### src/rtl/fnd_pkg.sv
// rtl/fnd_pkg.sv - shared constants and helpers for the 7-segment scan display
package fnd_pkg;

  localparam int FND_DIGITS = 4;
  localparam int DP_BIT     = 7;

  // Active-low segment codes {dp,g,f,e,d,c,b,a}, decimal point off
  localparam logic [7:0] FONT_0     = 8'hC0;
  localparam logic [7:0] FONT_1     = 8'hF9;
  localparam logic [7:0] FONT_2     = 8'hA4;
  localparam logic [7:0] FONT_3     = 8'hB0;
  localparam logic [7:0] FONT_4     = 8'h99;
  localparam logic [7:0] FONT_5     = 8'h92;
  localparam logic [7:0] FONT_6     = 8'h82;
  localparam logic [7:0] FONT_7     = 8'hF8;
  localparam logic [7:0] FONT_8     = 8'h80;
  localparam logic [7:0] FONT_9     = 8'h90;
  localparam logic [7:0] FONT_BLANK = 8'hFF;

  // Largest value four decimal digits can show
  localparam logic [13:0] VALUE_MAX = 14'd9999;

  function automatic logic [13:0] sat_value(input logic [13:0] v);
    return (v > VALUE_MAX) ? VALUE_MAX : v;
  endfunction

  function automatic logic [7:0] font_of(input logic [3:0] d);
    case (d)
      4'd0:    return FONT_0;
      4'd1:    return FONT_1;
      4'd2:    return FONT_2;
      4'd3:    return FONT_3;
      4'd4:    return FONT_4;
      4'd5:    return FONT_5;
      4'd6:    return FONT_6;
      4'd7:    return FONT_7;
      4'd8:    return FONT_8;
      4'd9:    return FONT_9;
      default: return FONT_BLANK;
    endcase
  endfunction

endpackage

### src/rtl/fnd_tick_gen.sv
// rtl/fnd_tick_gen.sv - free-running prescaler producing a one-cycle tick every DIV clocks
module fnd_tick_gen #(
  parameter int DIV = 100_000
) (
  input  logic clk,
  input  logic rst,
  output logic tick
);

  localparam int          CW   = (DIV > 1) ? $clog2(DIV) : 1;
  localparam logic [CW-1:0] LAST = CW'(DIV - 1);

  logic [CW-1:0] cnt_q, cnt_d;

  assign tick = (cnt_q == LAST);

  // Count 0..DIV-1 and wrap; tick marks the last count of each period
  always_comb begin
    cnt_d = tick ? '0 : cnt_q + CW'(1);
  end

  // Prescaler register, cleared asynchronously so a reset restarts a full period
  always_ff @(posedge clk or posedge rst) begin
    if (rst) begin
      cnt_q <= '0;
    end else begin
      cnt_q <= cnt_d;
    end
  end

endmodule

### src/rtl/fnd_scan_controller.sv
// rtl/fnd_scan_controller.sv - 4-digit multiplexed common-anode 7-segment driver
module fnd_scan_controller
  import fnd_pkg::*;
#(
  parameter int CLK_HZ   = 100_000_000,
  parameter int SCAN_HZ  = 1000,
  parameter int BLANK_LZ = 0
) (
  input  logic        clk,
  input  logic        rst,
  input  logic [13:0] count_data,
  input  logic [3:0]  dp_en,
  output logic [3:0]  fndCom,
  output logic [7:0]  fndFont
);

  localparam int DIV = CLK_HZ / SCAN_HZ;

  logic                        tick;
  logic [1:0]                  sel_q, sel_d;
  logic [3:0]                  com_q, com_d;
  logic [7:0]                  font_q, font_d;
  logic [13:0]                 value;
  logic [FND_DIGITS-1:0][3:0]  digit;
  logic [FND_DIGITS-1:0]       blank;

  fnd_tick_gen #(
    .DIV (DIV)
  ) u_tick_gen (
    .clk  (clk),
    .rst  (rst),
    .tick (tick)
  );

  // Clamp to the displayable range and split into decimal digits
  always_comb begin
    value    = sat_value(count_data);
    digit[0] = 4'(value % 14'd10);
    digit[1] = 4'((value / 14'd10) % 14'd10);
    digit[2] = 4'((value / 14'd100) % 14'd10);
    digit[3] = 4'(value / 14'd1000);
  end

  // Leading-zero suppression: a digit blanks only when it and every higher digit are zero
  always_comb begin
    blank = '0;
    if (BLANK_LZ != 0) begin
      blank[3] = (digit[3] == 4'd0);
      blank[2] = (digit[3] == 4'd0) && (digit[2] == 4'd0);
      blank[1] = (digit[3] == 4'd0) && (digit[2] == 4'd0) && (digit[1] == 4'd0);
    end
  end

  // Next digit select and the common/segment pattern for that digit
  always_comb begin
    sel_d          = tick ? sel_q + 2'd1 : sel_q;
    com_d          = ~(4'b0001 << sel_d);
    font_d         = blank[sel_d] ? FONT_BLANK : font_of(digit[sel_d]);
    font_d[DP_BIT] = ~dp_en[sel_d];
  end

  // Select and both outputs update on the same edge so commons and segments never skew
  always_ff @(posedge clk or posedge rst) begin
    if (rst) begin
      sel_q  <= 2'd0;
      com_q  <= 4'b1111;
      font_q <= FONT_BLANK;
    end else begin
      sel_q  <= sel_d;
      com_q  <= com_d;
      font_q <= font_d;
    end
  end

  assign fndCom  = com_q;
  assign fndFont = font_q;

endmodule
### config.mk
export PLATFORM = asap7
export DESIGN_NAME = fnd_scan_controller
export DESIGN_NICKNAME = d
export VERILOG_FILES = /design/src/rtl/fnd_pkg.sv /design/src/rtl/fnd_tick_gen.sv /design/src/rtl/fnd_scan_controller.sv
export SDC_FILE = /design/constraint.sdc
export NUM_CORES = 1
export LEC_CHECK = 0
export BUFFER_PORTS_ARGS = -buffer_cell BUFx2_ASAP7_75t_R
export CAP_MARGIN = 20
export CORE_MARGIN = 0.75
export CORE_UTILIZATION = 25
export CORNER = TC
export CTS_CLUSTER_SIZE = 8
export DETAILED_ROUTE_END_ITERATION = 8
export SYNTH_ARGS = -nofsm -noshare
export SYNTH_HDL_FRONTEND = slang
export SYNTH_SLANG_ARGS = --single-unit
export TNS_END_PERCENT = 10
### constraint.sdc
# times in ps, capacitances in fF
create_clock -name clk -period 1010 [get_ports clk]
set_input_delay 202 -clock clk [delete_from_list [all_inputs] [get_ports clk]]
set_output_delay 202 -clock clk [all_outputs]
set_load 0.5 [all_outputs]
After elaboration in Yosys (flattened, before gate mapping)
Memory sizes are Yosys's and may differ from the RTL's. A register that Yosys moved wholly into a read port is not among the register bits.
Cells that the tools add are included.
W data, S select, Z words.
- add/subtract/negate cells: 2
- bitwise gates (word level): 2
- div/mod/pow operators: 6
- muxes and demuxes: 10
- order comparisons: 2
- eq/ne operators: 1
- shift-type cells: 1
- operator list (cell ; count):
    $mod A14 B4 Y14 const B ; 3
    $add A17 B1 Y17 const B ; 1
    $eq A17 B17 Y1 const B ; 1
    $mux W17 ; 1
    $div A14 B10 Y14 const B ; 1
    $div A14 B4 Y14 const B ; 1
    $div A14 B7 Y14 const B ; 1
    $gt A14 B14 Y1 const B ; 1
    $mux W14 ; 1
    $bmux W4 S2 ; 1
    $mux W7 ; 1
    $bmux W1 S2 ; 2
    $mux W4 ; 1
    $not A4 Y4 ; 1
    $shl A1 B2 Y4 const A ; 1
    $lt A2 B3 Y1 const B ; 1
    $add A2 B1 Y2 const B ; 1
    $mux W1 ; 2
    $mux W2 ; 1
    $not A1 Y1 ; 1
- word-level logic and storage cells: 29
- bits in registers: 31
- memories: 1
- bits in read-only memories: 112
- memories (name ; depth ; width ; rd ports ; clocked after memory_dff ; wr ports ; RTL line ; source):
    (no name shown) ; 16 ; 7 ; 1 ; 1 ; 0 ; fnd_pkg.sv:28 ; case (d)

Logic depth before layout (Yosys ltp)
Gate-level depths: netlist of run 1.
- depth after elaboration: 6
- gate-level depth with buffers: 23
- mapped depth without buffers: 18

By module
From an unflattened synthesis of run 1, not the netlist that was laid out.
- cells, all modules: 612
- area total of the unflattened synthesis: 73.133 um^2
- by module, submodules not included (module ; instances ; cells an instance ; seq. area each (um^2) ; area each (um^2)):
    fnd_scan_controller ; 1 ; 541 ; 5.307 ; 61.353
    fnd_tick_gen ; 1 ; 71 ; 6.444 ; 11.781

Worst setup path before layout of run 1
OpenSTA, ideal clock, no wires.
- path kind: input to register
- start: input port count_data[12]
- end: register font_q[3], in the netlist fndFont[3]
- arrival: 877.2 ps
- library setup time: 18.8 ps
- cell stages on the path: 23
- path slack: 114.0 ps
- buffers on the path: 5
- cells stage by stage: BUFx6f -> OA21x2 -> BUFx6f -> OR2x6 -> OA211x2 -> OR4x1 -> AOI21x1 -> AO32x1 -> BUFx6f -> BUFx12f -> NOR2x2 -> OR3x1 -> AO221x1 -> AO32x1 -> BUFx6f -> MAJx2 -> OA21x2 -> AO221x1 -> AND3x1 -> OA21x2 -> AOI211x1 -> AND3x1 -> OA21x2
- word-level cells in the longest chain between the ends: 6
- elaborated cells between the ends (all ways): 10
- RTL lines (item ; RTL line ; source):
    start, declared ; fnd_scan_controller.sv:11 ; input logic [13:0] count_data,
    $gt A14 B14 Y1 ; fnd_pkg.sv:24 ; return (v > VALUE_MAX) ? VALUE_MAX : v;
    $mux W14 (*) ; fnd_pkg.sv:24 ;
    $div A14 B4 Y14 / $div A14 B7 Y14 (equally long branches) ; fnd_scan_controller.sv:39, fnd_scan_controller.sv:40 ;
    $mod A14 B4 Y14, on equally long branches ; fnd_scan_controller.sv:39, fnd_scan_controller.sv:40 ;
    $bmux W4 S2 (*) ; fnd_scan_controller.sv:58 ; font_d = blank[sel_d] ? FONT_BLANK : font_of(digit[sel_d]);
    $mux W4 (not written as such) (*) ; fnd_scan_controller.sv:58 ;
    end, declared ; fnd_scan_controller.sv:22 ; logic [7:0] font_q, font_d;
Every way passes the cells marked *; elsewhere a longest branch is shown, timed or not. The select of a mux whose other input is x is not followed.

Worst setup path after layout of run 1
- start: input port count_data[10]
- end: register font_q[3], in the netlist fndFont[3]
Same word-level chain as after synthesis.

==> summary.txt, run 1 <==
Status
  – Outcome: completed

Synthesis
  – Synthesis-stage register bit count: 31
  – Most common cell in the synthesized netlist: AO21x1
  – Leading area contributor after synthesis: DFFASRHQNx1
  – Synth cell count leaders: AO21x1, OR3x1, INVx1
  – Prevailing post-synth register cell: DFFASRHQNx1
  – Asr flop ratio synth: between 90% and 100%
  – Gate Count Post-Synth: about 560
  – Yosys top cell area share: 17.6%
  – Register area share after synthesis: between 10% and 20%
  – Mapped Area: between 60 and 70 um^2
  – Syn. warnings: 1
  – Yosys cell types: 45
  – Syn_area_per_cell: between 0.1 and 0.15 um^2
  – Largest cells by area after synthesis: DFFASRHQNx1, AO21x1, OR3x1

Finish
  – Diodes inserted: 0
  – Share of cells above drive strength 1: between 30% and 40%
  – Fill cells: 1200
  – Post-Layout Cell Count: 725
  – Area delta synth->final: 8.65%
  – NumNets Final: roughly 620

Placed design
  – RD Place Congestion: 0.538
  – Placed Cells: approximately 720
  – Port buffer count: 31
  – HPWL Detailed: approximately 1000 um

Route
  – Drt first pass iters: 4
  – Drt total wl: around 1300 um
  – M3 WL: 638 um
  – DRC viols: 0
  – Via Count: 5256
  – Wire length on M2: around 570 um
  – M4 WL post-DR: approximately 84 um
  – DR iter-0 viols: about 190
  – Final ANT Viol Nets: 0
  – Drt wl/cell: ~1.8 um
  – Number of vias per cell: between 7 and 8

Timing
  – Slew @ Worst Pin: around 110 ps
  – Pins Over Slew Limit: 0
  – Setup tns final: 0 ps
  – Crit path time final: 933 ps
  – Layout Skew: 3.75 ps
  – Fin crit share: between 90% and 100%
  – RSZ-0062 raised after global routing: no
  – Final setup viols: 0
  – Max Clk Rate: between 1000 and 1500 MHz
  – Max_slew headroom: 64.9%
  – Final hold vios: 0

Worst setup path
  – CP Class: in2reg
  – Reg2reg start: u_tick_gen.cnt_q[0]
  – Crit path DAT: just under 1000 ps
  – Startpoint Class: input pin
  – Slowest stage delay, CP: slightly above 50 ps
  – Worst-path maximum fanout: 24
  – Critical-path top delay cell: AOI211x1
  – CP endpoint kind: flop
  – Crit-path cells: BUFx2 > INVx1 > AND3x1 > OA211x2 > OR4x1 > AOI21x1 > AO32x1 > BUFx3 > NOR3x1 > AO221x1 > AO221x1 > AO32x1 > MAJx2 > OA21x2 > AO221x1 > AND3x1 > OA21x2 > AOI211x1 > AND3x1 > OA21x2
  – Worst EP required: about 1000 ps
  – CP Launch Point: count_data[10]

Clock tree
  – H-tree depth: 2
  – Post-CTS Resized: 0
  – Total CTS buffers: 5
  – CTS Hold Bufs: 0
  – Reg clk slew, reported paths: 22 ps
  – Setup Fix Bufs, Post-CTS: 0
  – Skew-Pair Late Insertion Delay: 55 ps
  – CTS tree: done
  – Clk sinks: 31
  – Clock root buffer: BUFx4
  – Deepest clock path buffer count: 2

Floorplan
  – Initial Util: 25.3%
  – Core footprint: around 260 um^2
  – Die area: about 320 um^2
  – Rows: 60
  – Die width: roughly 18 um
  – Vert. Die Dim: about 18 um
  – Top-level port count: 32

Global routing
  – Remaining Overflow, GRT: 0
  – First-pass GRT wire length: 2170 um
  – Overall Global Routing Usage: approximately 4.8%
  – Number of global-route vias before repair: around 4600
  – Largest net degree at the start of global routing: 32

Pwr
  – Total power of the final layout: around 250 uW
  – Leakage: around 0.052 uW
  – Peak VDD IR: roughly 1.6 mV
  – Power per Cell Area: 3470 nW/um^2

Worst hold path
  – Worst hold path type: reg2reg
  – Hold path start: u_tick_gen.cnt_q[0]

Job
  – Max Cap Viol: 0
==> layout by cell type (no fill, tap or decap), types with 20 or more instances in the layout <==
cell type / count
AO21x1: 53
OR3x1: 39
INVx1: 38
AND2x2: 35
NOR2x1: 33
AND3x1: 32
NAND2x1: 32
DFFASRHQNx1: 31
TIEHIx1: 31
BUFx2: 31
OA211x2: 23
OA21x2: 22
AOI21x1: 20
==> path summary, 6_finish.rpt <==
kind	cells past startpoint	slack (ps)	to
max in group asynchronous	3	771	fndCom[3]
hold reg to reg	0	59	u_tick_gen.cnt_q[0]
min in group asynchronous	3	181	u_tick_gen.cnt_q[13]
setup reg to reg	14	408	fndFont[3]
hold / removal	0	59	u_tick_gen.cnt_q[0]
setup / recovery	20	77	fndFont[3]
==> layer usage <==
layer	vias to the layer above	track usage, %	share of wire (%)
M1	2128	-	-
M6	0	0	0
M7	-	0	0
M3	208	9.53	49
M4	10	0.794	6.5
M2	2910	12.6	44
M5	0	0.544	0.61
==> kinds of logic (layout without fill, tap and decap cells) <==
group,Yosys count,in the layout,synth area share (%)
xor+xnor,26,26,6.23
compound gates,192,192,35.3
simple gates,240,240,33.9
buf+inv,67,83,6.51
flops,31,31,17.6
fa+ha+maj,2,2,0.392
other cells,1,31,0.0653
==> power by group <==
part           total (uW)  switching [uW]  internal [uW]  leakage, uW
registers            30.2           0.780           29.4      0.00500
clock network        27.3            13.2           14.1      0.00111
logic                 195             105           89.5       0.0458
==> registers in the layout, summed over array words and instances (netlist names) <==
register / count
u_tick_gen.cnt_q: 17
fndFont: 8
fndCom: 4
sel_q: 2
==> worst max-delay path: cells and delay by family <==
kind | cells | cell delay, ps
buffers and inverters | 3 | 136
AOI/OAI and AO/OA | 11 | 397
and+or+nand+nor | 5 | 174
adders and majority gates | 1 | 45
==> stage by stage <==
| stage | hold WS [ps] | setup WS (ps) | cell area (um^2) | utilization, % |
|---|---|---|---|---|
| 2_1_floorplan | 53.4 | 114 | 68.2 | - |
| 3_5_place_dp | 56.2 | 32.3 | 71.8 | 27.2 |
| 3_3_place_gp | 57.0 | 40.6 | 71.8 | 27.2 |
| 5_1_grt | 60.0 | 54.0 | 72.7 | 27.5 |
| 6_report | 58.7 | 76.7 | 72.7 | 27.5 |
| 4_1_cts | 58.5 | 87.7 | 72.7 | 27.5 |
==> final cells by class <==
class                      instances  area [um^2]  share of cell area [%]
tie                               31         1.36                    1.86
tap                              120         3.50                    4.81
clock inverter                     2        0.175                   0.241
sequential                        31         11.8                    16.2
multi-input combinational        460         50.8                    69.8
inverter                          38         1.66                    2.29
timing repair buffer              37         2.78                    3.83
clock buffer                       6        0.714                   0.982
No activity file was read; power rests on OpenSTA's default activity.
==> run 2: changes to the inputs <==
- BUFFER_PORTS_ARGS: -buffer_cell BUFx2_ASAP7_75t_R -> -buffer_cell BUFx4_ASAP7_75t_R
==> run 2 against run 1 <==
Net effect: critical endpoint unchanged; via count fell by 0.99%; sequential power hardly changed; sequential share of layout area down 0.16 points; non-clock buffer count unchanged.
==> summary.txt, run 2 (synthesized netlist as in run 1, its figures left out) <==
Worst setup path
  – Critical-path top delay cell: OA211x2
  – CP Class: in2reg
  – Worst-path maximum fanout: 24
  – Crit path max-delay family: compound AO/OA/AOI/OAI gates
  – CP endpoint kind: flop
  – Startpoint Class: input pin
  – Crit-path cells: BUFx4 > INVx1 > OA211x2 > OA211x2 > OR4x1 > AOI21x1 > AO32x1 > BUFx3 > NOR3x1 > AO221x1 > AO221x1 > AO32x1 > MAJx2 > OA21x2 > AO221x1 > AND3x1 > OA21x2 > AOI211x1 > AND3x1 > OA21x2
  – Slowest stage delay, CP: approximately 54 ps
  – Worst EP required: approximately 1000 ps
  – Crit path buf inv count: 3
  – Crit path DAT: approximately 960 ps

Finish
  – Commonest non-fill, non-tap cells in the layout: AO21x1, OR3x1, INVx1, BUFx4, AND2x2
  – Biggest register: u_tick_gen.cnt_q
  – Share of cells above drive strength 1: between 30% and 40%
  – NumNets Final: about 620
  – Max reg flops: 17
  – Most common cell after layout, fill and taps aside: AO21x1
  – Diodes inserted: 0
  – Fill cells: between 1000 and 1500
  – Area delta synth->final: 9.76%

Timing
  – Layout Skew: about 3.3 ps
  – Crit path time final: about 920 ps
  – Fin crit share: around 91%
  – Setup tns final: 0 ps
  – Slew @ Worst Pin: about 120 ps
  – Max Clk Rate: around 1100 MHz
  – Max_slew headroom: a little over three fifths
  – Pins Over Slew Limit: 0
  – RSZ-0062 raised after global routing: no
  – Worst hold slack: approximately 59 ps
  – Final setup viols: 0
  – Final hold vios: 0

Placed design
  – Port buffer count: 31
  – RD Place Congestion: 0.540
  – HPWL Detailed: approximately 1000 um

Global routing
  – Overall Global Routing Usage: under 10%
  – Number of global-route vias before repair: approximately 4600
  – Routing usage on M4: less than 1%
  – M3 Track Usage GR: 9.57%
  – Largest net degree at the start of global routing: 32
  – Remaining Overflow, GRT: 0
  – Busiest layer in global routing: M2
  – First-pass GRT wire length: between 2000 and 2500 um
  – Grt M2 use: 12.6%

Clock tree
  – CTS Hold Bufs: 0
  – Clock root buffer: BUFx4
  – Deepest clock path buffer count: 2
  – CTS tree: done
  – Reg clk slew, reported paths: about 20 ps
  – Clk sinks: 31
  – Total CTS buffers: 5
  – Post-CTS Resized: 0
  – H-tree depth: 2
  – Skew-Pair Late Insertion Delay: between 50 and 60 ps
  – Setup Fix Bufs, Post-CTS: 0

Route
  – Final ANT Viol Nets: 0
  – DR iter-0 viols: around 140
  – Drt wl/cell: 1.79 um
  – Number of vias per cell: between 7 and 8
  – Via Count: 5204
  – Drt first pass iters: 4
  – DRC viols: 0
  – Drt total wl: about 1300 um

Floorplan
  – Initial Util: approximately a quarter
  – Die area: 319 um^2
  – Top-level port count: 32
  – Die width: ~18 um
  – Rows: 60
  – Vert. Die Dim: 17.9 um
  – Core footprint: around 260 um^2

Pwr
  – Comb pwr share: about four fifths
  – Clock power share: roughly a tenth
  – Share of total power in sequential cells: 12.1%
  – Net Sw Frac: between 40 and 50%
  – Leakage: roughly 0.054 uW
  – Power per Cell Area: about 3400 nW/um^2
  – NetSw: 118 uW
  – P_int: approximately 130 uW
  – Peak VDD IR: between 1 and 1.5 mV

Status
  – Outcome: completed

Worst hold path
  – Worst hold path type: reg2reg

Job
  – Max Cap Viol: 0
## run 2: final cells by class
type / count / area, um^2 / area share, %
well taps: 120 / 3.50 / 4.76
multi-input cells: 460 / 50.8 / 69.1
tie cells: 31 / 1.36 / 1.85
clock buffers: 6 / 0.583 / 0.794
clock inverters: 2 / 0.146 / 0.198
inverters: 38 / 1.66 / 2.26
repair buffers: 37 / 3.69 / 5.02
flip-flops and latches: 31 / 11.8 / 16.0
## run 2: through the flow
| stage | setup WS [ps] | instances | area (um^2) | power [uW] | util (%) |
|---|---|---|---|---|---|
| floorplan | 114 | 589 | 68.2 | 211 | - |
| global placement | 50.6 | 717 | 72.7 | 228 | 27.5 |
| detailed placement | 46.5 | 717 | 72.7 | 228 | 27.5 |
| CTS | 102 | 725 | 73.5 | 251 | 27.8 |
| global route | 72.5 | 725 | 73.5 | 262 | 27.8 |
| finish | 91.4 | 725 | 73.5 | 251 | 27.8 |
## run 2: worst reg2reg max path, delay by kind of cell, from the launching register on
kind | cells | stage delay, ps
DFF | 1 | 75
AOI/OAI and AO/OA | 2 | 51
buffers and inverters | 2 | 73
and+or+nand+nor | 9 | 346
xor gates and xnor gates | 1 | 61
## run 2: layer usage
layer | vias to the layer above | wire length, um
M1 | 2128 | -
M2 | 2846 | 570
M3 | 217 | 630
M4 | 13 | 87
M5 | 0 | 11
M6 | 0 | 0
M7 | - | 0
## run 2: path summary, 6_finish.rpt
| check | cells after the start | slack (ps) | start | endpoint |
|---|---|---|---|---|
| setup / recovery | 20 | 91 | count_data[13] | fndFont[3] |
| hold / removal | 0 | 59 | u_tick_gen.cnt_q[0] | u_tick_gen.cnt_q[0] |
| setup reg to reg | 14 | 399 | u_tick_gen.cnt_q[0] | fndFont[3] |
| hold reg to reg | 0 | 59 | u_tick_gen.cnt_q[0] | u_tick_gen.cnt_q[0] |
| max in group asynchronous | 3 | 763 | rst | fndCom[1] |
| min in group asynchronous | 3 | 188 | rst | u_tick_gen.cnt_q[14] |
## run 2: power groups by stage
stage	clock [uW]	sequential, uW	combinational (uW)
after global routing	25.0	30.3	207
after CTS	23.9	30.2	197
final	23.3	30.2	197
after detailed placement	0	31.0	197
after floorplan	0	30.9	180
after global placement	0	31.0	197
==> run 3: changes to the inputs <==
- CELL_PAD_IN_SITES_DETAIL_PLACEMENT: not set -> 0
- CELL_PAD_IN_SITES_GLOBAL_PLACEMENT: not set -> 1
- PLACE_DENSITY_LB_ADDON: not set -> 0.1
- RECOVER_POWER: not set -> 100
==> run 3 against run 2 <==
Net effect: utilization about the same; critical path type unchanged; global-route usage up 1.0 points; clock skew up 0.54 ps; total power up 3.6%.
==> summary.txt, run 3 (synthesized netlist as in run 1, its figures left out) <==
Pwr
  – Power per Cell Area: approximately 3500 nW/um^2
  – Peak VDD IR: about 1.3 mV
  – Share of total power in sequential cells: a little under an eighth
  – Leakage: 0.0536 uW
  – Total power of the final layout: 260 uW
  – P_int: 138 uW
  – Net Sw Frac: 46.8%
  – Clock power share: between 10% and 20%
  – NetSw: roughly 120 uW
  – Comb pwr share: approximately three quarters

Clock tree
  – Deepest clock path buffer count: 2
  – Setup Fix Bufs, Post-CTS: 0
  – CTS tree: done
  – Clock root buffer: BUFx4
  – CTS Hold Bufs: 0
  – Reg clk slew, reported paths: approximately 19 ps
  – H-tree depth: 2
  – Skew-Pair Late Insertion Delay: 55 ps
  – Clk sinks: 31
  – Post-CTS Resized: 0
  – Total CTS buffers: 5

Timing
  – Max Clk Rate: roughly 1100 MHz
  – Layout Skew: 3.87 ps
  – Slew @ Worst Pin: approximately 160 ps
  – Final setup viols: 0
  – Final hold vios: 0
  – Max_slew headroom: 50.5%
  – Setup tns final: 0 ps
  – Fin crit share: 94.3%
  – Pins Over Slew Limit: 0
  – Crit path time final: roughly 950 ps
  – Final worst slack: ~58 ps
  – RSZ-0062 raised after global routing: no

Global routing
  – Overall Global Routing Usage: between 5 and 6%
  – Largest net degree at the start of global routing: 32
  – Remaining Overflow, GRT: 0
  – First-pass GRT wire length: 2490 um
  – Number of global-route vias before repair: ~4800

Finish
  – Register area: about 12 um^2
  – Most common cell after layout, fill and taps aside: AO21x1
  – Design Area, Final: roughly 73 um^2
  – Fill cells: ~1300
  – Max reg flops: 17
  – Share of cells above drive strength 1: 32.0%
  – Biggest register: u_tick_gen.cnt_q
  – NumNets Final: just over 600
  – Diodes inserted: 0
  – Area delta synth->final: 9.80%
  – Area of the multi-input gates: slightly above 50 um^2
  – Commonest non-fill, non-tap cells in the layout: AO21x1, OR3x1, INVx1, BUFx4, AND2x2

Floorplan
  – Core footprint: between 200 and 300 um^2
  – Rows: 60
  – Top-level port count: 32
  – Initial Util: 25.3%
  – Die area: 319 um^2
  – Vert. Die Dim: 17.9 um
  – Die width: between 15 and 20 um

Route
  – Number of vias per cell: 7.42
  – Drt wl/cell: 2.18 um
  – Final ANT Viol Nets: 0
  – DR iter-0 viols: 111
  – DRC viols: 0
  – Drt first pass iters: 2
  – Via Count: 5367
  – Drt total wl: 1570 um

Worst setup path
  – Startpoint Class: input pin
  – Worst EP required: between 1000 and 1500 ps
  – CP endpoint kind: flop
  – CP Class: in2reg
  – Slowest stage delay, CP: between 60 and 70 ps
  – Critical-path top delay cell: OA211x2
  – Worst-path maximum fanout: 24
  – Crit path max-delay family: compound AO/OA/AOI/OAI gates
  – Crit-path cells: BUFx4 > INVx1 > OA211x2 > OA211x2 > OR4x1 > AOI21x1 > AO32x1 > BUFx2 > NOR3x1 > AO221x1 > AO221x1 > AO32x1 > MAJx2 > OA21x2 > AO221x1 > AND3x1 > OA21x2 > AOI211x1 > AND3x1 > OA21x2
  – Crit path DAT: roughly 990 ps
  – FF-to-FF setup slack: approximately 400 ps
  – Crit path buf inv count: 3

Placed design
  – Dpl cell area: 72.6 um^2
  – HPWL Detailed: roughly 1300 um
  – RD Place Congestion: around 0.52
  – Port buffer count: 31
  – Place WS: around 27 ps

Job
  – Max Cap Viol: 0

Worst hold path
  – Worst hold path type: reg2reg

Status
  – Outcome: completed
-- run 3: through the flow --
stage               std cells  hold WS, ps  util [%]
global placement          715         55.3      27.5
global route              723         61.4      27.8
floorplan                 589         53.4         -
CTS                       723         59.0      27.8
finish                    723         58.5      27.8
detailed placement        715         55.9      27.5
-- run 3: cell type report --
type	count	area share [%]
well taps	120	4.76
clock inverters	1	0.0992
tie cells	31	1.84
multi-input cells	460	69.1
flip-flops and latches	31	16.0
clock buffers	7	1.21
repair buffers	35	4.74
inverters	38	2.26
-- run 3: worst reg2reg max path, delay by kind of cell, from the launching register on --
family | cells | stage delay (ps)
buffers and inverters | 2 | 73
AO/OA/AOI/OAI | 2 | 52
flip-flops | 1 | 75
XOR/XNOR | 1 | 61
AND/OR/NAND/NOR | 9 | 348
-- run 3: worst paths after layout --
kind / from / endpoint / cells after the start
setup reg to reg: u_tick_gen.cnt_q[0] / fndFont[3] / 14
max in group asynchronous: rst / fndCom[1] / 3
hold / removal: u_tick_gen.cnt_q[0] / u_tick_gen.cnt_q[0] / 0
hold reg to reg: u_tick_gen.cnt_q[0] / u_tick_gen.cnt_q[0] / 0
setup / recovery: count_data[13] / fndFont[3] / 20
min in group asynchronous: rst / u_tick_gen.cnt_q[16] / 3
-- run 3: metal layers --
| layer | vias up | routed length [um] | global-route usage, % |
|---|---|---|---|
| M2 | 3049 | 662 | 13.6 |
| M7 | - | 0 | 0 |
| M4 | 17 | 70 | 1.03 |
| M3 | 177 | 826 | 12.8 |
| M6 | 0 | 0 | 0 |
| M1 | 2124 | - | - |
| M5 | 0 | 15 | 0.645 |
-- run 3: power by group through the flow --
stage                     Clock [uW]  Sequential (uW)  Combinational [uW]
after CTS                       31.0             30.2                 201
after detailed placement           0             31.0                 201
after floorplan                    0             30.9                 180
final                           30.0             30.2                 200
after global routing            32.1             30.4                 210
after global placement             0             30.9                 201
